The PDK used here is ASAP7 with modified .lib files: the timing, capacitance and power values were changed, while the .lef, .gds and wire RC files are unchanged. All results below are for the modified .lib, and differ from what the original PDK gives.

$ cat src/rtl/pipe_pkg.sv
// Shared pipeline definitions: control-bundle layout, register constants and
// the ID/EX payload struct.
package pipe_pkg;

  localparam int XLEN   = 32;
  localparam int CTRL_W = 12;

  // Control bundle field offsets (bit positions inside ctrl).
  localparam int CTRL_ALU_OP_LSB  = 0;
  localparam int CTRL_ALU_OP_W    = 4;
  localparam int CTRL_ALU_SRC     = 4;
  localparam int CTRL_MEM_WRITE   = 5;
  localparam int CTRL_BRANCH      = 6;
  localparam int CTRL_JUMP        = 7;
  localparam int CTRL_FUNCT3_LSB  = 8;
  localparam int CTRL_FUNCT3_W    = 3;
  localparam int CTRL_WB_SEL      = 11;

  localparam logic [4:0] REG_X0 = 5'd0;

  typedef struct packed {
    logic [XLEN-1:0]   pc;
    logic [XLEN-1:0]   rs1_data;
    logic [XLEN-1:0]   rs2_data;
    logic [XLEN-1:0]   imm;
    logic [4:0]        rs1;
    logic [4:0]        rs2;
    logic [4:0]        rd;
    logic              mem_read;
    logic              reg_write;
    logic [CTRL_W-1:0] ctrl;
  } id_ex_bundle_t;

  localparam id_ex_bundle_t ID_EX_BUBBLE = '0;

endpackage

$ cat src/rtl/load_use_detector.sv
// Combinational load-use hazard detect between the ID instruction and the
// load currently held in EX.
import pipe_pkg::*;

module load_use_detector (
  input  logic       id_valid,
  input  logic [4:0] id_rs1,
  input  logic [4:0] id_rs2,
  input  logic       id_uses_rs1,
  input  logic       id_uses_rs2,
  input  logic       ex_valid,
  input  logic       ex_mem_read,
  input  logic [4:0] ex_rd,
  output logic       lu
);

  logic rs1_hit;
  logic rs2_hit;

  assign rs1_hit = id_uses_rs1 && (id_rs1 == ex_rd);
  assign rs2_hit = id_uses_rs2 && (id_rs2 == ex_rd);

  // x0 is hardwired zero, so a load targeting it never produces a dependency.
  assign lu = id_valid && ex_valid && ex_mem_read && (ex_rd != REG_X0) &&
              (rs1_hit || rs2_hit);

endmodule

$ cat src/rtl/id_ex_stage_reg.sv
// ID/EX pipeline register with load-use bubble insertion, EX hold and flush.
// Define HAZARD_STATS_EN to add the stall_cycles / flush_count counters.
import pipe_pkg::*;

module id_ex_stage_reg #(
  parameter int XLEN   = pipe_pkg::XLEN,
  parameter int CTRL_W = pipe_pkg::CTRL_W
) (
  input  logic              clk,
  input  logic              reset_n,
  input  logic              id_valid,
  input  logic [XLEN-1:0]   id_pc,
  input  logic [XLEN-1:0]   id_rs1_data,
  input  logic [XLEN-1:0]   id_rs2_data,
  input  logic [XLEN-1:0]   id_imm,
  input  logic [4:0]        id_rs1,
  input  logic [4:0]        id_rs2,
  input  logic [4:0]        id_rd,
  input  logic              id_uses_rs1,
  input  logic              id_uses_rs2,
  input  logic              id_mem_read,
  input  logic              id_reg_write,
  input  logic [CTRL_W-1:0] id_ctrl,
  input  logic              ex_hold,
  input  logic              flush,
  output logic              ID_EX_valid,
  output logic [XLEN-1:0]   ID_EX_pc,
  output logic [XLEN-1:0]   ID_EX_rs1_data,
  output logic [XLEN-1:0]   ID_EX_rs2_data,
  output logic [XLEN-1:0]   ID_EX_imm,
  output logic [4:0]        ID_EX_rs1,
  output logic [4:0]        ID_EX_rs2,
  output logic [4:0]        ID_EX_rd,
  output logic              ID_EX_mem_read,
  output logic              ID_EX_reg_write,
  output logic [CTRL_W-1:0] ID_EX_ctrl,
`ifdef HAZARD_STATS_EN
  output logic [31:0]       stall_cycles,
  output logic [31:0]       flush_count,
`endif
  output logic              stall_if_id
);

  id_ex_bundle_t id_d;
  id_ex_bundle_t ex_q;
  logic          valid_q;
  logic          lu;

  always_comb begin
    id_d           = ID_EX_BUBBLE;
    id_d.pc        = id_pc;
    id_d.rs1_data  = id_rs1_data;
    id_d.rs2_data  = id_rs2_data;
    id_d.imm       = id_imm;
    id_d.rs1       = id_rs1;
    id_d.rs2       = id_rs2;
    id_d.rd        = id_rd;
    id_d.mem_read  = id_mem_read;
    id_d.reg_write = id_reg_write;
    id_d.ctrl      = id_ctrl;
  end

  load_use_detector u_lu (
    .id_valid    (id_valid),
    .id_rs1      (id_rs1),
    .id_rs2      (id_rs2),
    .id_uses_rs1 (id_uses_rs1),
    .id_uses_rs2 (id_uses_rs2),
    .ex_valid    (valid_q),
    .ex_mem_read (ex_q.mem_read),
    .ex_rd       (ex_q.rd),
    .lu          (lu)
  );

  // Flow control: ex_hold is EX's "not ready" (nothing moves while high);
  // stall_if_id is this stage's "not ready" back to IF/ID and the PC. A flush
  // overrides both because the ID instruction is being discarded anyway.
  assign stall_if_id = (lu || ex_hold) && !flush;

  always_ff @(posedge clk) begin
    if (!reset_n || flush) begin
      valid_q <= 1'b0;
      ex_q    <= ID_EX_BUBBLE;
    end else if (ex_hold) begin
      valid_q <= valid_q;
      ex_q    <= ex_q;
    end else if (lu || !id_valid) begin
      valid_q <= 1'b0;
      ex_q    <= ID_EX_BUBBLE;
    end else begin
      valid_q <= 1'b1;
      ex_q    <= id_d;
    end
  end

  assign ID_EX_valid     = valid_q;
  assign ID_EX_pc        = ex_q.pc;
  assign ID_EX_rs1_data  = ex_q.rs1_data;
  assign ID_EX_rs2_data  = ex_q.rs2_data;
  assign ID_EX_imm       = ex_q.imm;
  assign ID_EX_rs1       = ex_q.rs1;
  assign ID_EX_rs2       = ex_q.rs2;
  assign ID_EX_rd        = ex_q.rd;
  assign ID_EX_mem_read  = ex_q.mem_read;
  assign ID_EX_reg_write = ex_q.reg_write;
  assign ID_EX_ctrl      = ex_q.ctrl;

`ifdef HAZARD_STATS_EN
  // Saturating counters: they stop at all-ones instead of wrapping.
  always_ff @(posedge clk) begin
    if (!reset_n) begin
      stall_cycles <= '0;
      flush_count  <= '0;
    end else begin
      if (stall_if_id && (stall_cycles != 32'hFFFF_FFFF))
        stall_cycles <= stall_cycles + 32'd1;
      if (flush && (flush_count != 32'hFFFF_FFFF))
        flush_count <= flush_count + 32'd1;
    end
  end
`endif

endmodule

$ cat config.mk
export PLATFORM = asap7
export DESIGN_NAME = id_ex_stage_reg
export DESIGN_NICKNAME = d
export VERILOG_FILES = /design/src/rtl/pipe_pkg.sv /design/src/rtl/load_use_detector.sv /design/src/rtl/id_ex_stage_reg.sv
export SDC_FILE = /design/constraint.sdc
export NUM_CORES = 1
export LEC_CHECK = 0
export BC_NLDM_LIB_FILES = /design/modified/asap7sc7p5t_AO_RVT_FF_nldm_211120.lib /design/modified/asap7sc7p5t_INVBUF_RVT_FF_nldm_220122.lib /design/modified/asap7sc7p5t_OA_RVT_FF_nldm_211120.lib /design/modified/asap7sc7p5t_SIMPLE_RVT_FF_nldm_211120.lib /design/modified/asap7sc7p5t_SEQ_RVT_FF_nldm_220123.lib
export BUFFER_PORTS_ARGS = -buffer_cell BUFx4_ASAP7_75t_R
export CAP_MARGIN = 25
export CELL_PAD_IN_SITES_DETAIL_PLACEMENT = 0
export CELL_PAD_IN_SITES_GLOBAL_PLACEMENT = 2
export CORE_ASPECT_RATIO = 1.75
export CORE_MARGIN = 2.5
export CORE_UTILIZATION = 26
export CORNER = BC
export CTS_BUF_LIST = BUFx4_ASAP7_75t_R
export DETAILED_ROUTE_END_ITERATION = 10
export PLACE_DENSITY_LB_ADDON = 0.1
export SLEW_MARGIN = 20
export SYNTH_ARGS = -nofsm -noshare
export SYNTH_HDL_FRONTEND = slang
export SYNTH_SLANG_ARGS = --single-unit
$ cat constraint.sdc
# times in ps, capacitances in fF
create_clock -name clk -period 155 [get_ports clk]
set_input_delay 7.75 -clock clk [delete_from_list [all_inputs] [get_ports clk]]
set_output_delay 7.75 -clock clk [all_outputs]
set_load 1 [all_outputs]
$ cat asap7_excerpts/config.mk
# From asap7/config.mk (excerpt)
# The design's config.mk overrides what is set with ?=.
export DONT_USE_CELLS          = *x1p*_ASAP7* *xp*_ASAP7*
export DONT_USE_CELLS          += SDF* ICG*
export IO_PLACER_H             ?= M4
export IO_PLACER_V             ?= M5
export MIN_ROUTING_LAYER       ?= M2
export MIN_CLK_ROUTING_LAYER   ?= M4
export MAX_ROUTING_LAYER       ?= M7
$ cat asap7_excerpts/tech.lef
# From asap7/lef/asap7_tech_1x_201209.lef (excerpt)
LAYER M1
  TYPE ROUTING ;
  DIRECTION VERTICAL ;
  PITCH 0.036 ;
  WIDTH 0.018 ;
END M1
LAYER M2
  TYPE ROUTING ;
  DIRECTION HORIZONTAL ;
  WIDTH 0.018 ;
  PITCH 0.045 0.036 ;
END M2
LAYER M3
  TYPE ROUTING ;
  DIRECTION VERTICAL ;
  PITCH 0.036 ;
  WIDTH 0.018 ;
END M3
LAYER M4
  TYPE ROUTING ;
  DIRECTION HORIZONTAL ;
  PITCH 0.048 ;
  WIDTH 0.024 ;
END M4
LAYER M5
  TYPE ROUTING ;
  DIRECTION VERTICAL ;
  PITCH 0.048 ;
  WIDTH 0.024 ;
END M5
LAYER M6
  TYPE ROUTING ;
  DIRECTION HORIZONTAL ;
  PITCH 0.064 ;
  WIDTH 0.032 ;
END M6
LAYER M7
  TYPE ROUTING ;
  DIRECTION VERTICAL ;
  PITCH 0.064 ;
  WIDTH 0.032 ;
  TYPE ROUTING ;
  DIRECTION VERTICAL ;
END M7
# From asap7/lef/asap7sc7p5t_28_R_1x_220121a.lef (excerpt)
SITE asap7sc7p5t
  CLASS CORE ;
  SIZE 0.054 BY 0.270 ;
END asap7sc7p5t
$ cat asap7_excerpts/setRC.tcl
# From asap7/setRC.tcl (excerpt)
# kohm/um and fF/um, for estimates until the routed wires are extracted.
set_layer_rc -layer M2 -resistance 4.62311E-02 -capacitance 1.84542E-01
set_layer_rc -layer M3 -resistance 3.63251E-02 -capacitance 1.53955E-01
set_layer_rc -layer M4 -resistance 2.03083E-02 -capacitance 1.89434E-01
set_layer_rc -layer M5 -resistance 1.93005E-02 -capacitance 1.71593E-01
set_layer_rc -layer M6 -resistance 1.18619E-02 -capacitance 1.76146E-01
set_layer_rc -layer M7 -resistance 1.25311E-02 -capacitance 1.47030E-01
set_wire_rc -signal -resistance 3.23151E-02 -capacitance 1.73323E-01
set_wire_rc -clock -resistance 5.13971E-02 -capacitance 1.44549E-01
$ cat asap7_excerpts/modified/cells.lib
/* modified .lib (not the original values) */
/* An excerpt, not the whole library; the values are the modified ones that the flow read. Cells:
   for some kinds of gate, the type with the most total area after synthesis of the first run. Some
   cells of the worst setup path after layout of the first run are included. Some of that path's
   arcs have their delay table, with only the index points near the path's slews and loads. The
   other tables are samples, cut to their first index points. Units and nominal conditions, the same
   in each file, are given once. Everything else is left out. */
/* /design/modified/asap7sc7p5t_AO_RVT_FF_nldm_211120.lib (modified) */
library (asap7sc7p5t_AO_RVT_FF_nldm_211120) {
  delay_model : table_lookup;
  capacitive_load_unit (1,ff);
  leakage_power_unit : "1pW";
  time_unit : "1ps";
  voltage_unit : "1V";
  nom_voltage : 0.77;
  lu_table_template (delay_template_7x7_x1) {
    variable_1 : input_net_transition;
    variable_2 : total_output_net_capacitance;
  }
  power_lut_template (power_template_7x7_x1) {
    variable_1 : input_transition_time;
    variable_2 : total_output_net_capacitance;
  }
  cell (AO21x1_ASAP7_75t_R) {
    area : 0.08748;
    pin (Y) {
      direction : output;
      function : "(A1 * A2) + (B)";
      max_capacitance : 46.08;
      timing () {
        related_pin : "A1";
        timing_sense : positive_unate;
        timing_type : combinational;
        cell_rise (delay_template_7x7_x1) {
          index_1 ("5, 10");
          index_2 ("0.72, 1.44");
          values ( \
            "8.36774, 9.91141", \
            "8.96356, 10.5097" \
          );
        }
      }
    }
    pin (A1) {
      direction : input;
      capacitance : 0.899012;
    }
    pin (A2) {
      direction : input;
      capacitance : 0.919551;
    }
    pin (B) {
      direction : input;
      capacitance : 0.919971;
    }
  }
  cell (AO32x1_ASAP7_75t_R) {
    area : 0.11664;
    leakage_power () {
      value : 110.227;
    }
    pin (Y) {
      direction : output;
      function : "(A1 * A2 * A3) + (B1 * B2)";
      max_capacitance : 46.08;
      internal_power () {
        related_pin : "B2";
        when : "(!A1 * !A2 * !A3 * B1)";
        rise_power (power_template_7x7_x1) {
          index_1 ("5, 10, 20");
          index_2 ("0.72, 1.44, 2.88");
          values ( \
            "0.15355, 0.159136, 0.165475", \
            "0.14918, 0.154376, 0.160666", \
            "0.144906, 0.1468, 0.153951" \
          );
        }
      }
    }
    pin (A1) {
      direction : input;
      capacitance : 0.806103;
    }
    pin (A2) {
      direction : input;
      capacitance : 0.681119;
    }
    pin (A3) {
      direction : input;
      capacitance : 0.7503;
    }
    pin (B1) {
      direction : input;
      capacitance : 0.704568;
    }
    pin (B2) {
      direction : input;
      capacitance : 0.642479;
    }
  }
}
/* /design/modified/asap7sc7p5t_INVBUF_RVT_FF_nldm_220122.lib (modified) */
library (asap7sc7p5t_INVBUF_RVT_FF_nldm_211120) {
  lu_table_template (delay_template_7x7_x1) {
    variable_1 : input_net_transition;
    variable_2 : total_output_net_capacitance;
  }
  power_lut_template (power_template_7x7_x1) {
    variable_1 : input_transition_time;
    variable_2 : total_output_net_capacitance;
  }
  cell (BUFx2_ASAP7_75t_R) {
    area : 0.0729;
    leakage_power () {
      value : 107.853;
    }
    pin (Y) {
      direction : output;
      function : "A";
      max_capacitance : 92.16;
    }
    pin (A) {
      direction : input;
      capacitance : 0.761695;
    }
  }
  cell (BUFx3_ASAP7_75t_R) {
    area : 0.08748;
    pin (Y) {
      direction : output;
      function : "A";
      max_capacitance : 92.16;
      timing () {
        related_pin : "A";
        timing_sense : positive_unate;
        timing_type : combinational;
        cell_rise (delay_template_7x7_x1) {
          index_1 ("5, 10, 20");
          index_2 ("1.44, 2.88, 5.76");
          values ( \
            "10.0912, 11.5455, 14.0666", \
            "11.4212, 12.8565, 15.368", \
            "13.7682, 15.2207, 17.7431" \
          );
        }
      }
    }
    pin (A) {
      direction : input;
      capacitance : 0.915437;
    }
  }
  cell (INVx1_ASAP7_75t_R) {
    area : 0.04374;
    leakage_power () {
      value : 39.7918;
    }
    pin (Y) {
      direction : output;
      function : "!A";
      max_capacitance : 46.08;
      timing () {
        related_pin : "A";
        timing_sense : negative_unate;
        timing_type : combinational;
        cell_rise (delay_template_7x7_x1) {
          index_1 ("5, 10, 20, 40");
          index_2 ("1.44, 2.88");
          values ( \
            "4.05016, 6.235", \
            "5.00027, 7.17527", \
            "6.58612, 9.16235", \
            "8.77013, 12.2212" \
          );
        }
      }
      internal_power () {
        related_pin : "A";
        rise_power (power_template_7x7_x1) {
          index_1 ("5, 10");
          index_2 ("0.72, 1.44");
          values ( \
            "0.167042, 0.172038", \
            "0.160833, 0.163839" \
          );
        }
      }
    }
    pin (A) {
      direction : input;
      capacitance : 1.0119;
    }
  }
}
/* /design/modified/asap7sc7p5t_OA_RVT_FF_nldm_211120.lib (modified) */
library (asap7sc7p5t_OA_RVT_FF_nldm_211120) {
  lu_table_template (delay_template_7x7_x1) {
    variable_1 : input_net_transition;
    variable_2 : total_output_net_capacitance;
  }
  cell (OA21x2_ASAP7_75t_R) {
    area : 0.10206;
    leakage_power () {
      value : 144.439;
    }
    pin (Y) {
      direction : output;
      function : "(A1 * B) + (A2 * B)";
      max_capacitance : 92.16;
      timing () {
        related_pin : "A1";
        timing_sense : positive_unate;
        timing_type : combinational;
        cell_rise (delay_template_7x7_x1) {
          index_1 ("5, 10, 20");
          index_2 ("1.44, 2.88");
          values ( \
            "8.67905, 10.0833", \
            "9.49003, 10.8946", \
            "11.0449, 12.435" \
          );
        }
      }
    }
    pin (A1) {
      direction : input;
      capacitance : 0.803864;
    }
    pin (A2) {
      direction : input;
      capacitance : 0.843037;
    }
    pin (B) {
      direction : input;
      capacitance : 0.827217;
    }
  }
}
/* /design/modified/asap7sc7p5t_SIMPLE_RVT_FF_nldm_211120.lib (modified) */
library (asap7sc7p5t_SIMPLE_RVT_FF_nldm_250407) {
  lu_table_template (delay_template_7x7) {
    variable_1 : input_net_transition;
    variable_2 : total_output_net_capacitance;
  }
  cell (AND2x2_ASAP7_75t_R) {
    area : 0.08748;
    pin (Y) {
      direction : output;
      function : "(A * B)";
      max_capacitance : 92.16;
      timing () {
        related_pin : "B";
        timing_sense : positive_unate;
        timing_type : combinational;
        cell_rise (delay_template_7x7) {
          index_1 ("5, 10");
          index_2 ("1.44, 2.88");
          values ( \
            "10.3323, 12.1154", \
            "11.3653, 13.1406" \
          );
        }
      }
    }
    pin (A) {
      direction : input;
      capacitance : 0.559872;
    }
    pin (B) {
      direction : input;
      capacitance : 0.571241;
    }
  }
  cell (AND4x1_ASAP7_75t_R) {
    area : 0.10206;
    cell_leakage_power : 52.9386;
    leakage_power () {
      value : 52.9386;
    }
    pin (Y) {
      direction : output;
      function : "(A * B * C * D)";
      max_capacitance : 46.08;
    }
    pin (A) {
      direction : input;
      capacitance : 0.651014;
    }
    pin (B) {
      direction : input;
      capacitance : 0.60772;
    }
    pin (C) {
      direction : input;
      capacitance : 0.60599;
    }
    pin (D) {
      direction : input;
      capacitance : 0.623755;
    }
  }
  cell (OR4x1_ASAP7_75t_R) {
    area : 0.10206;
    cell_leakage_power : 77.8507;
    leakage_power () {
      value : 77.8507;
    }
    pin (Y) {
      direction : output;
      function : "(A) + (B) + (C) + (D)";
      max_capacitance : 46.08;
      timing () {
        related_pin : "D";
        timing_sense : positive_unate;
        timing_type : combinational;
        cell_fall (delay_template_7x7) {
          index_1 ("5, 10, 20");
          index_2 ("0.72, 1.44");
          values ( \
            "20.8915, 23.2512", \
            "21.5434, 23.9014", \
            "22.7785, 25.1429" \
          );
        }
      }
    }
    pin (A) {
      direction : input;
      capacitance : 0.729192;
    }
    pin (B) {
      direction : input;
      capacitance : 0.681146;
    }
    pin (C) {
      direction : input;
      capacitance : 0.679691;
    }
    pin (D) {
      direction : input;
      capacitance : 0.699792;
    }
  }
  cell (XOR2x2_ASAP7_75t_R) {
    area : 0.16038;
    cell_leakage_power : 113.558;
    leakage_power () {
      value : 113.558;
    }
    pin (Y) {
      direction : output;
      function : "(A * !B) + (!A * B)";
      max_capacitance : 92.16;
      timing () {
        related_pin : "A";
        timing_sense : non_unate;
        timing_type : combinational;
        cell_rise (delay_template_7x7) {
          index_1 ("5, 10, 20");
          index_2 ("1.44, 2.88, 5.76");
          values ( \
            "19.0114, 21.1391, 24.7611", \
            "20.2191, 22.3502, 25.9714", \
            "22.3193, 24.4522, 28.0757" \
          );
        }
      }
    }
    pin (A) {
      direction : input;
      capacitance : 0.985868;
    }
    pin (B) {
      direction : input;
      capacitance : 1.07092;
    }
  }
}
/* /design/modified/asap7sc7p5t_SEQ_RVT_FF_nldm_220123.lib (modified) */
library (asap7sc7p5t_SEQ_RVT_FF_nldm_220123) {
  lu_table_template (delay_template_7x7) {
    variable_1 : input_net_transition;
    variable_2 : total_output_net_capacitance;
  }
  power_lut_template (passive_power_template_7x1) {
    variable_1 : input_transition_time;
  }
  cell (DFFHQNx1_ASAP7_75t_R) {
    area : 0.2916;
    leakage_power () {
      value : 103.982;
    }
    pin (QN) {
      direction : output;
      function : "IQN";
      max_capacitance : 46.08;
      timing () {
        related_pin : "CLK";
        timing_sense : non_unate;
        timing_type : rising_edge;
        cell_fall (delay_template_7x7) {
          index_1 ("10, 20");
          index_2 ("2.88, 5.76");
          values ( \
            "39.2165, 47.2781", \
            "41.6825, 49.7468" \
          );
        }
      }
    }
    pin (CLK) {
      direction : input;
      capacitance : 0.683833;
      internal_power () {
        when : "(!D * !QN)";
        fall_power (passive_power_template_7x1) {
          index_1 ("5, 10, 20");
          values ( \
            "0.70074, 0.695084, 0.69005" \
          );
        }
      }
    }
    pin (D) {
      direction : input;
      capacitance : 0.813968;
    }
    ff (IQN,IQNN) {
      clocked_on : "CLK";
      next_state : "!D";
    }
  }
}
(results with the modified .lib)
The excerpt's cells in the synthesized netlist of the first run
{"lib_cell": "DFFHQNx1", "count": 158, "area_um2": 46.073}
{"lib_cell": "AO32x1", "count": 158, "area_um2": 18.429}
{"lib_cell": "INVx1", "count": 163, "area_um2": 7.130}
{"lib_cell": "BUFx2", "count": 37, "area_um2": 2.697}
{"lib_cell": "XOR2x2", "count": 9, "area_um2": 1.443}
{"lib_cell": "AND4x1", "count": 2, "area_um2": 0.204}
{"lib_cell": "OA21x2", "count": 2, "area_um2": 0.204}
{"lib_cell": "OR4x1", "count": 2, "area_um2": 0.204}
{"lib_cell": "AND2x2", "count": 2, "area_um2": 0.175}
{"lib_cell": "AO21x1", "count": 2, "area_um2": 0.175}
{"lib_cell": "BUFx3", "count": 1, "area_um2": 0.087}
{"lib_cell": "types not in the excerpt (4)", "count": 16, "area_um2": 2.216}
{"lib_cell": "total", "count": 552, "area_um2": 79.038}

Slew, load and delay along the final worst setup path of the first run
Loads are pin plus wire capacitance. Wire resistance can move a delay away from a plain table lookup.
{"block": "layout_launch", "path_kind": "reg2out", "launch_clock_arrival_ps": 52.7}
{"lib_cell": "DFFHQNx1", "pins": "CLK to QN", "edges": "rise to fall", "wire_delay_in_ps": 0.0, "in_slew_ps": 18.5, "load_fF": 3.82, "arc_delay_ps": 43.8, "t_out_ps": 96.5}
{"lib_cell": "AND5x1", "pins": "D to Y", "edges": "fall to fall", "wire_delay_in_ps": 0.3, "in_slew_ps": 27.5, "load_fF": 1.39, "arc_delay_ps": 17.8, "t_out_ps": 114.6}
{"lib_cell": "OR4x1", "pins": "D to Y", "edges": "fall to fall", "wire_delay_in_ps": 0.3, "in_slew_ps": 7.3, "load_fF": 1.22, "arc_delay_ps": 22.8, "t_out_ps": 137.6}
{"lib_cell": "INVx1", "pins": "A to Y", "edges": "fall to rise", "wire_delay_in_ps": 0.1, "in_slew_ps": 10.3, "load_fF": 1.90, "arc_delay_ps": 5.7, "t_out_ps": 143.4}
{"lib_cell": "BUFx3", "pins": "A to Y", "edges": "rise to rise", "wire_delay_in_ps": 0.1, "in_slew_ps": 8.1, "load_fF": 1.02, "arc_delay_ps": 10.5, "t_out_ps": 154.0}
{"lib_cell": "AO21x1", "pins": "A1 to Y", "edges": "rise to rise", "wire_delay_in_ps": 0.1, "in_slew_ps": 4.8, "load_fF": 0.97, "arc_delay_ps": 8.8, "t_out_ps": 163.0}
{"lib_cell": "AND2x2", "pins": "B to Y", "edges": "rise to rise", "wire_delay_in_ps": 0.1, "in_slew_ps": 7.4, "load_fF": 2.02, "arc_delay_ps": 11.5, "t_out_ps": 174.5}
{"lib_cell": "BUFx6f", "pins": "A to Y", "edges": "rise to rise", "wire_delay_in_ps": 0.2, "in_slew_ps": 7.3, "load_fF": 1.60, "arc_delay_ps": 9.7, "t_out_ps": 184.4}
{"block": "layout_capture", "t_arrival_ps": 184.7, "required_ps": 147.2, "path_slack_ps": -37.4}

(results with the modified .lib)
==> impl_metrics.yaml, run 1 <==
run_status:
  status: "finished, violations left"
  violations: "hold timing, setup timing"
die:
  start_util_pct: 26.6
  dieWidth_um: 18.2
  core-area_um2: 298
  rows: 84
  io_pins: 323
  die_y_um: 28.1
  dieArea_um2: 510
timing:
  hold_viol_final: 77
  relSlewSlack_pct: 29.8
  hold_ws_ps: -14.2
  fmax_mhz: 5200
  finalWorstSetupSlack_ps: -37.4
  min_period_over_period_pct: 124
  setup_viol: 159
  min_period_ps: 192
  finClkSkew_ps: 3.85
  slew_violations: 0
  rsz0062_at_grt: "true"
  worstMarginPinSlew_ps: 225
critical_path:
  cpMaxStageDelayCell: "DFFHQNx1"
  slowest_delay_ps: 44
  cp.required_ps: 147
  crit_chain: "AND5x1 > OR4x1 > INVx1 > BUFx3 > AO21x1 > AND2x2 > BUFx6f"
  crit_family: "simple AND/OR/NAND/NOR gates"
  path_buf_inv: 3
  cp.arrival_ps: 185
  critical_path_class: "reg2out"
  start_kind: "flop"
  worstPathMaxFanout: 4
  worstSetupEndpointType: "primary output"
synthesis:
  synth_cell_types: 15
  synth_nets: 716
  syn_inst: 552
  synthTopCellsByArea: "DFFHQNx1 (58%), AO32x1 (23%), INVx1 (9.0%)"
  synthesis.area_um2: 79.0
  yosysTopAreaCellShare_pct: 58.3
  ys_warn_count: 1
  syn_avg_cell_area_um2: 0.143
  synth-seq-cells: 158
  synth_top_area_cell: "DFFHQNx1"
  ys_seq_area_share_pct: 58.3
layout:
  drive_gt1_share_pct: 64.9
  antennaDiodeCount: 0
  fin_cells: 1563
  synthToLayoutAreaGrowth_pct: 102
  nNetsFinal: 1546
clocking:
  worstSkewPairLatency_ps: 53
  cts_tree: "done"
  cts-root-buf: "BUFx4"
  clockBufferDepth: 2
  cts_made_buffers: 17
  cts.htree.levels: 4
  clkSinkCount: 158
  path_clk_slew_ps: 20
power:
  p_sw_mw: 0.972
  clock_power_share_pct: 31.2
  swShare_pct: 30.9
  p_leak_nw: 118
  pwr-share-comb_pct: 20.5
  power.density_nw_per_um2: 19700
  p_seq_share_pct: 48.3
  p_int_mw: 2.17
  ir_drop_mv: 9.17
global_route:
  grt_pass1_vias: 7674
  grt-ovfl-total: 0
  grtUsageTotal_pct: 7.55
  grt_pass1_wl_um: 4660
  grt_max_degree: 129
drt:
  wl_m4_um: 612
  drtIter0Drc: 178
  m3WireLength_um: 1500
  wl_m2_um: 1160
  viasPerCell: 5.82
  via_count: 9091
  wire_per_inst_um: 2.23
  route.detailed.drc: 0
  firstDrtPassIters: 4
  totalWireLength_um: 3490
  ant_nets: 0
place:
  gp_congestion: 0.557
  dpl.hpwl_um: 2450
  dp.cells: 1020
  dp_slack_ps: -16.7
  port_buffers: 322
min_path:
  worstHoldPathType: "in2reg"
job:
  cap_violations: 0
==> cells by family (layout without fill, tap and decap cells) <==
logic type	after synthesis	after routing	synth area share [%]
buffers and inverters	214	1057	14.9
AO/OA/AOI/OAI	163	163	23.9
flip-flops	158	158	58.3
XOR/XNOR	9	9	1.83
AND/OR/NAND/NOR	8	8	0.996
==> per-layer routing <==
layer / share of wire [%] / global-route usage, %
M7: 0 / 0
M5: 6.2 / 3.56
M4: 18 / 6.74
M6: 0 / 0
M3: 43 / 13.4
M2: 33 / 13.9
==> state kept, by name, summed over array words and instances, names as in the netlist, 5 cells and up <==
name            flops
ID_EX_rs2_data     32
ID_EX_pc           32
ID_EX_rs1           5
ID_EX_rs2           5
ID_EX_rd            5
ID_EX_ctrl         12
ID_EX_imm          32
ID_EX_rs1_data     32
==> worst paths after layout <==
path	startpoint	to	slack, ps	depth (start not counted)
max reg2reg	ID_EX_rd[2]	ID_EX_rs1_data[28]	-35	9
min	id_pc[9]	ID_EX_pc[9]	-14	4
min reg2reg	ID_EX_rs1_data[26]	ID_EX_rs1_data[26]	38	2
max	ID_EX_rd[2]	stall_if_id	-37	7
==> stage by stage <==
step | TNS (ps) | power [mW] | cell area (um2) | hold slack (ps) | utilization [%]
2_1_floorplan | -656 | 1.73 | 79.1 | 7.77 | -
6_report | -4397 | 3.15 | 160 | -14.2 | 53.6
5_1_grt | -5374 | 3.24 | 160 | -18.9 | 53.6
4_1_cts | -5332 | 3.03 | 140 | -38.0 | 47.0
3_5_place_dp | -1942 | 1.94 | 116 | 22.7 | 38.9
3_3_place_gp | -1629 | 1.94 | 116 | 22.6 | 38.9
==> Yosys cell counts <==
library cell    n
BUFx3           1
AO32x1        158
AO21x1          2
XOR2x2          9
OA21x2          2
AOI21x1         1
AND2x2          2
DFFHQNx1      158
AND5x1          1
BUFx6f         13
BUFx2          37
AND3x1          1
AND4x1          2
INVx1         163
OR4x1           2
==> layout make-up <==
type,instances,area [um2]
fillers,1433,138
multi-input cells,180,21.2
well taps,168,4.90
inverters,163,7.14
flip-flops and latches,158,46.1
repair buffers,862,77.5
clock inverters,13,0.860
clock buffers,19,1.94
==> worst reg2reg max path, delay by kind of cell (launching register included) <==
family                 cells  stage delay [ps]
buffers and inverters      4               61
AO/OA/AOI/OAI              3               45
flip-flops                 1               44
XOR/XNOR                   1               23
AND/OR/NAND/NOR            1               15
==> layout by cell type (no fill, tap or decap), drive strengths merged <==
cell type | Yosys | routed
INV | 163 | 176
AO21 | 2 | 2
AOI21 | 1 | 1
AO32 | 158 | 158
DFFHQN | 158 | 158
XOR2 | 9 | 9
AND5 | 1 | 1
AND4 | 2 | 2
AND3 | 1 | 1
OR4 | 2 | 2
OA21 | 2 | 2
BUF | 51 | 881
AND2 | 2 | 2
==> repair_timing <==
action / CTS / global route
pin swaps: 9 / 15
hold endpoints to repair: 158 / 158
setup endpoints to repair: 154 / 160
cloned: 19 / 1
hold buffers: 218 / 261
resized for setup: 65 / 26
setup buffers: 10 / 11
==> power groups by stage <==
stage | combinational, mW | clock [mW] | sequential, mW
after floorplan | 0.155 | 0 | 1.58
after global placement | 0.359 | 0 | 1.58
after detailed placement | 0.361 | 0 | 1.58
after CTS | 0.503 | 1.01 | 1.52
after global routing | 0.673 | 1.05 | 1.52
final | 0.645 | 0.982 | 1.52
(Power assumes the default switching activity.)
==> run 2, diff against run 1 <==
--- a/config.mk
+++ b/config.mk
@@ -11,8 +11,7 @@
 export CELL_PAD_IN_SITES_DETAIL_PLACEMENT = 0
 export CELL_PAD_IN_SITES_GLOBAL_PLACEMENT = 2
 export CORE_ASPECT_RATIO = 1.75
-export CORE_MARGIN = 2.5
-export CORE_UTILIZATION = 26
+export CORE_UTILIZATION = 29
 export CORNER = BC
 export CTS_BUF_LIST = BUFx4_ASAP7_75t_R
 export DETAILED_ROUTE_END_ITERATION = 10
==> constraint.sdc (replaced) <==
# times in ps, capacitances in fF
create_clock -name clk -period 205 [get_ports clk]
set_input_delay 10.25 -clock clk [delete_from_list [all_inputs] [get_ports clk]]
set_output_delay 10.25 -clock clk [all_outputs]
set_load 1 [all_outputs]
(results with the modified .lib)
==> run 2 against run 1 <==
  * The flow finishes with violations (hold timing)
  * Via count decreased by 5.8%
  * Critical path type is now reg2reg
  * Wire length is 23% lower
  * Combinational power shrank 36%
==> impl_metrics.yaml, run 2 (synthesis results as in run 1) <==
min_path:
  hold_start: "id_rs2[2]"
  hold_end: "ID_EX_rs2[2]"
  worstHoldPathType: "in2reg"
  holdPathStages: 2
clocking:
  path_clk_slew_ps: 19
  clockBufferDepth: 2
  cts_made_buffers: 17
  cts_tree: "done"
  cts-root-buf: "BUFx4"
  clkSinkCount: 158
  worstSkewPairLatency_ps: 54
  cts.htree.levels: 4
critical_path:
  reg2reg_setup_slack_ps: 7
  start_kind: "flop"
  worstPathMaxFanout: 80
  reg2reg_depth: 7
  cp.required_ps: 257
  cp.arrival_ps: 250
  r2r-end: "ID_EX_ctrl[2]"
  reg2reg_from: "ID_EX_rd[0]"
  worstSetupEndpointType: "flop"
  critical_path_class: "reg2reg"
timing:
  relSlewSlack_pct: 15.4
  setup_viol: 0
  slew_violations: 0
  finalWorstSetupSlack_ps: 6.67
  hold_viol_final: 130
  finClkSkew_ps: 3.97
  hold_ws_ps: -30.2
  fmax_mhz: 5040
  worstMarginPinSlew_ps: 271
  min_period_ps: 198
  min_period_over_period_pct: 96.7
  rsz0062_at_grt: "true"
global_route:
  grt_max_degree: 160
  grtUsageTotal_pct: 8.88
  grt_pass1_vias: 7381
  grt_pass1_wl_um: 3830
  grt-ovfl-total: 0
die:
  dieWidth_um: 14.5
  dieArea_um2: 345
  core-area_um2: 268
  die_y_um: 23.8
  start_util_pct: 29.5
  io_pins: 323
  rows: 80
layout:
  final_common_cell: "BUFx2"
  drive_gt1_share_pct: 63.1
  synthToLayoutAreaGrowth_pct: 90.9
  layout_common_cells: "BUFx2 (457), BUFx4 (339), INVx1 (164)"
  nNetsFinal: 1476
  postLayoutCoreUtil_pct: 56.2
  fin_cells: 1485
  antennaDiodeCount: 0
drt:
  viasPerCell: 5.77
  wl_m4_um: 344
  route.detailed.drc: 0
  drtIter0Drc: 175
  totalWireLength_um: 2680
  ant_nets: 0
  wire_per_inst_um: 1.81
  firstDrtPassIters: 4
  wl_m2_um: 878
  m3WireLength_um: 1320
  via_count: 8566
power:
  p_leak_nw: 110
  power.density_nw_per_um2: 15200
  ir_drop_mv: 6.24
place:
  gp_congestion: 0.574
  dpl.hpwl_um: 1810
  dp_slack_ps: 24.4
  dp.cells: 992
  port_buffers: 322
job:
  cap_violations: 0
run_status:
  status: "finished, violations left"
  violations: "hold timing"
[run 2: changes by cell type in the layout (fill, tap and decap cells not counted), sizes merged]
cell  previous run  this run
INV            176       177
BUF            881       810
[run 2: power by group]
group | switching [mW] | total (mW) | internal [mW]
combinational | 0.168 | 0.414 | 0.246
clock | 0.534 | 0.737 | 0.203
sequential | 0.0104 | 1.15 | 1.14
[run 2: stage by stage]
step / power [mW] / instance area, um2 / TNS [ps]
floorplan: 1.31 / 79.0 / 0
global placement: 1.46 / 114 / 0
detailed placement: 1.46 / 114 / 0
CTS: 2.23 / 132 / 0
global route: 2.36 / 151 / -15.4
finish: 2.30 / 151 / 0
[run 2: worst max-delay path by stage]
stage,startpoint,endpoint,cells past startpoint
finish,ID_EX_rd[0],ID_EX_ctrl[2],7
global route,ID_EX_rd[0],ID_EX_ctrl[2],7
CTS,ID_EX_rd[3],stall_if_id,6
detailed placement,ID_EX_rd[3],ID_EX_rs1_data[27],6
global placement,ID_EX_rd[3],ID_EX_rs2_data[22],6
floorplan,ID_EX_rd[3],ID_EX_pc[0],7
[run 2: worst max-delay path: stages (launching register included)]
cell and delay (ps):
DFFHQNx1 46, XOR2x2 24, AND4x1 14, AO32x1 17, AOI21x1 15, BUFx24 25, AO32x1 25, BUFx2 13
[run 2: cell type report]
class | count | area [um2]
fill | 1426 | 117
timing repair buffer | 792 | 69.1
sequential | 158 | 46.1
multi-input combinational | 180 | 21.2
inverter | 163 | 7.13
tap | 160 | 4.67
clock buffer | 18 | 1.84
clock inverter | 14 | 0.919
[run 2: layer usage]
metal	vias to the layer above	share of wire, %	global-route usage [%]
M1	3464	-	-
M2	4367	33	15.6
M3	593	49	17.7
M4	139	13	6.44
M5	3	4.9	4.03
M6	0	0.15	0
M7	-	0	0
[run 2: repair_timing]
item	4_1_cts	5_1_grt
endpoints found under the hold margin	158	158
gates resized for setup	0	2
hold buffers	207	250
setup buffers	0	2
endpoints found under the setup margin	0	54
==> run 3, diff against run 2 <==
--- a/config.mk
+++ b/config.mk
@@ -15,8 +15,8 @@
 export CORNER = BC
 export CTS_BUF_LIST = BUFx4_ASAP7_75t_R
 export DETAILED_ROUTE_END_ITERATION = 10
-export PLACE_DENSITY_LB_ADDON = 0.1
-export SLEW_MARGIN = 20
+export PLACE_DENSITY = 0.9
 export SYNTH_ARGS = -nofsm -noshare
 export SYNTH_HDL_FRONTEND = slang
 export SYNTH_SLANG_ARGS = --single-unit
+export TNS_END_PERCENT = 10
(results with the modified .lib)
==> run 3 against run 2 <==
  * The flow finishes with violations (hold timing, setup timing)
  * Clock skew is 2.2 ps higher
  * Final area shrank 0.22%
  * Non-clock buffer count did not move
  * Core utilization fell by 0.12 points
  * Total power grew 1.1%
  * Sequential cell count unchanged
  * Critical path depth unchanged
  * Critical endpoint is now stall_if_id
  * Final cell count barely moved
  * Sequential share of layout area rose by 0.068 points
  * Register-to-register slack got worse by 5 ps
  * Worst hold slack gained 18 ps
==> impl_metrics.yaml, run 3 (synthesis results as in run 1) <==
power:
  p_seq_share_pct: 49.5
  ir_drop_mv: 6.51
  power.density_nw_per_um2: 15400
  p_int_mw: 1.64
  p_sw_mw: 0.687
  pwr-share-comb_pct: 17.8
  clock_power_share_pct: 32.8
  p_leak_nw: 109
  swShare_pct: 29.6
clocking:
  clkSinkCount: 158
  cts_made_buffers: 17
  cts.htree.levels: 4
  path_clk_slew_ps: 19
  cts_tree: "done"
  clockBufferDepth: 2
  cts-root-buf: "BUFx4"
  worstSkewPairLatency_ps: 55
timing:
  hold_ws_ps: -12.6
  rsz0062_at_grt: "true"
  setup_viol: 1
  hold_viol_final: 85
  finalWorstSetupSlack_ps: -7.92
  relSlewSlack_pct: 34.4
  tns_ps: -7.92
  min_period_over_period_pct: 104
  fmax_mhz: 4700
  slew_violations: 0
  min_period_ps: 213
  finClkSkew_ps: 6.14
  worstMarginPinSlew_ps: 210
die:
  core-area_um2: 268
  io_pins: 323
  dieArea_um2: 345
  die_y_um: 23.8
  rows: 80
  dieWidth_um: 14.5
  start_util_pct: 29.5
critical_path:
  crit_chain: "XOR2x2 > AND4x1 > AO32x1 > BUFx3 > AO21x1 > AND2x2 > BUFx4"
  cp.arrival_ps: 203
  slowest_delay_ps: 46
  path_buf_inv: 2
  start_kind: "flop"
  cpMaxStageDelayCell: "DFFHQNx1"
  worstSetupEndpointType: "primary output"
  cp.required_ps: 195
  critical_path_class: "reg2out"
  crit_family: "flip-flops"
  worstPathMaxFanout: 4
layout:
  antennaDiodeCount: 0
  design_area_um2: 151
  postLayoutCoreUtil_pct: 56.1
  layout_common_cells: "BUFx2 (455), BUFx4 (347), INVx1 (163)"
  fillCellCount: 1214
  final_common_cell: "BUFx2"
  drive_gt1_share_pct: 63.1
  nNetsFinal: 1476
  fin_cells: 1484
  synthToLayoutAreaGrowth_pct: 90.5
global_route:
  grt_pass1_wl_um: 3780
  grt_pass1_vias: 7368
  grt-ovfl-total: 0
  grtUsageTotal_pct: 8.83
  grt_max_degree: 118
run_status:
  violations: "hold timing, setup timing"
  status: "finished, violations left"
place:
  gp_congestion: 0.556
  placed_cell_area_um2: 114
  dpl.hpwl_um: 1760
  dp.cells: 995
  dp_slack_ps: 19.5
  port_buffers: 322
drt:
  viasPerCell: 5.87
  firstDrtPassIters: 4
  via_count: 8718
  totalWireLength_um: 2770
  route.detailed.drc: 0
  ant_nets: 0
  drtIter0Drc: 268
  wire_per_inst_um: 1.86
min_path:
  worstHoldPathType: "in2reg"
job:
  cap_violations: 0
-- run 3: cell types whose count changed in the layout (fill, tap and decap cells not counted), moves of 2 or more --
cell	change
BUFx4	+8
INVx2	-6
BUFx6f	+4
BUFx24	-3
BUFx2	-2
BUFx3	-2
-- run 3: routing by layer --
| layer | global-route usage, % | wire, um | vias up |
|---|---|---|---|
| M7 | 0 | 3 | - |
| M6 | 0 | 0 | 2 |
| M3 | 17.8 | 1430 | 603 |
| M1 | - | - | 3463 |
| M4 | 4.31 | 267 | 212 |
| M2 | 15.2 | 838 | 4436 |
| M5 | 6.37 | 226 | 2 |
-- run 3: power groups by stage --
| stage | logic, mW | registers, mW | clock network, mW |
|---|---|---|---|
| detailed placement | 0.261 | 1.19 | 0 |
| finish | 0.413 | 1.15 | 0.761 |
| global placement | 0.260 | 1.19 | 0 |
| floorplan | 0.117 | 1.19 | 0 |
| CTS | 0.326 | 1.15 | 0.777 |
| global route | 0.429 | 1.15 | 0.807 |
-- run 3: final cells by class --
| type | count | area [um2] | share of cell area, % |
|---|---|---|---|
| inverter | 163 | 7.13 | 4.74 |
| clock buffer | 25 | 2.55 | 1.69 |
| timing repair buffer | 792 | 68.5 | 45.5 |
| clock inverter | 6 | 0.437 | 0.291 |
| multi-input combinational | 180 | 21.2 | 14.1 |
| tap | 160 | 4.67 | 3.10 |
| sequential | 158 | 46.1 | 30.6 |
-- run 3: through the flow --
| stage | hold slack, ps | total power, mW |
|---|---|---|
| 2_1_floorplan | 10.3 | 1.31 |
| 3_3_place_gp | 25.0 | 1.45 |
| 3_5_place_dp | 25.2 | 1.45 |
| 4_1_cts | -35.4 | 2.25 |
| 5_1_grt | -17.7 | 2.39 |
| 6_report | -12.6 | 2.32 |
-- run 3: timing repair --
item	4_1_cts	5_1_grt
resized for setup	0	4
hold buffers	207	248
setup buffers	0	2
setup endpoints to repair	0	44
endpoints found under the hold margin	158	158
-- run 3: path summary, 6_finish.rpt --
check | start | to | slack, ps | cells after the start
hold / removal | id_imm[31] | ID_EX_imm[31] | -13 | 4
setup / recovery | ID_EX_rd[2] | stall_if_id | -8 | 7
hold reg to reg | ID_EX_rs1_data[28] | ID_EX_rs1_data[28] | 38 | 2
setup reg to reg | ID_EX_rd[2] | ID_EX_rs1_data[19] | 2 | 8
-- run 3: worst min-delay path: cells and delay by family --
| family | cells | cell delay, ps |
|---|---|---|
| buffers and inverters | 3 | 34 |
| AOI/OAI and AO/OA | 1 | 9 |
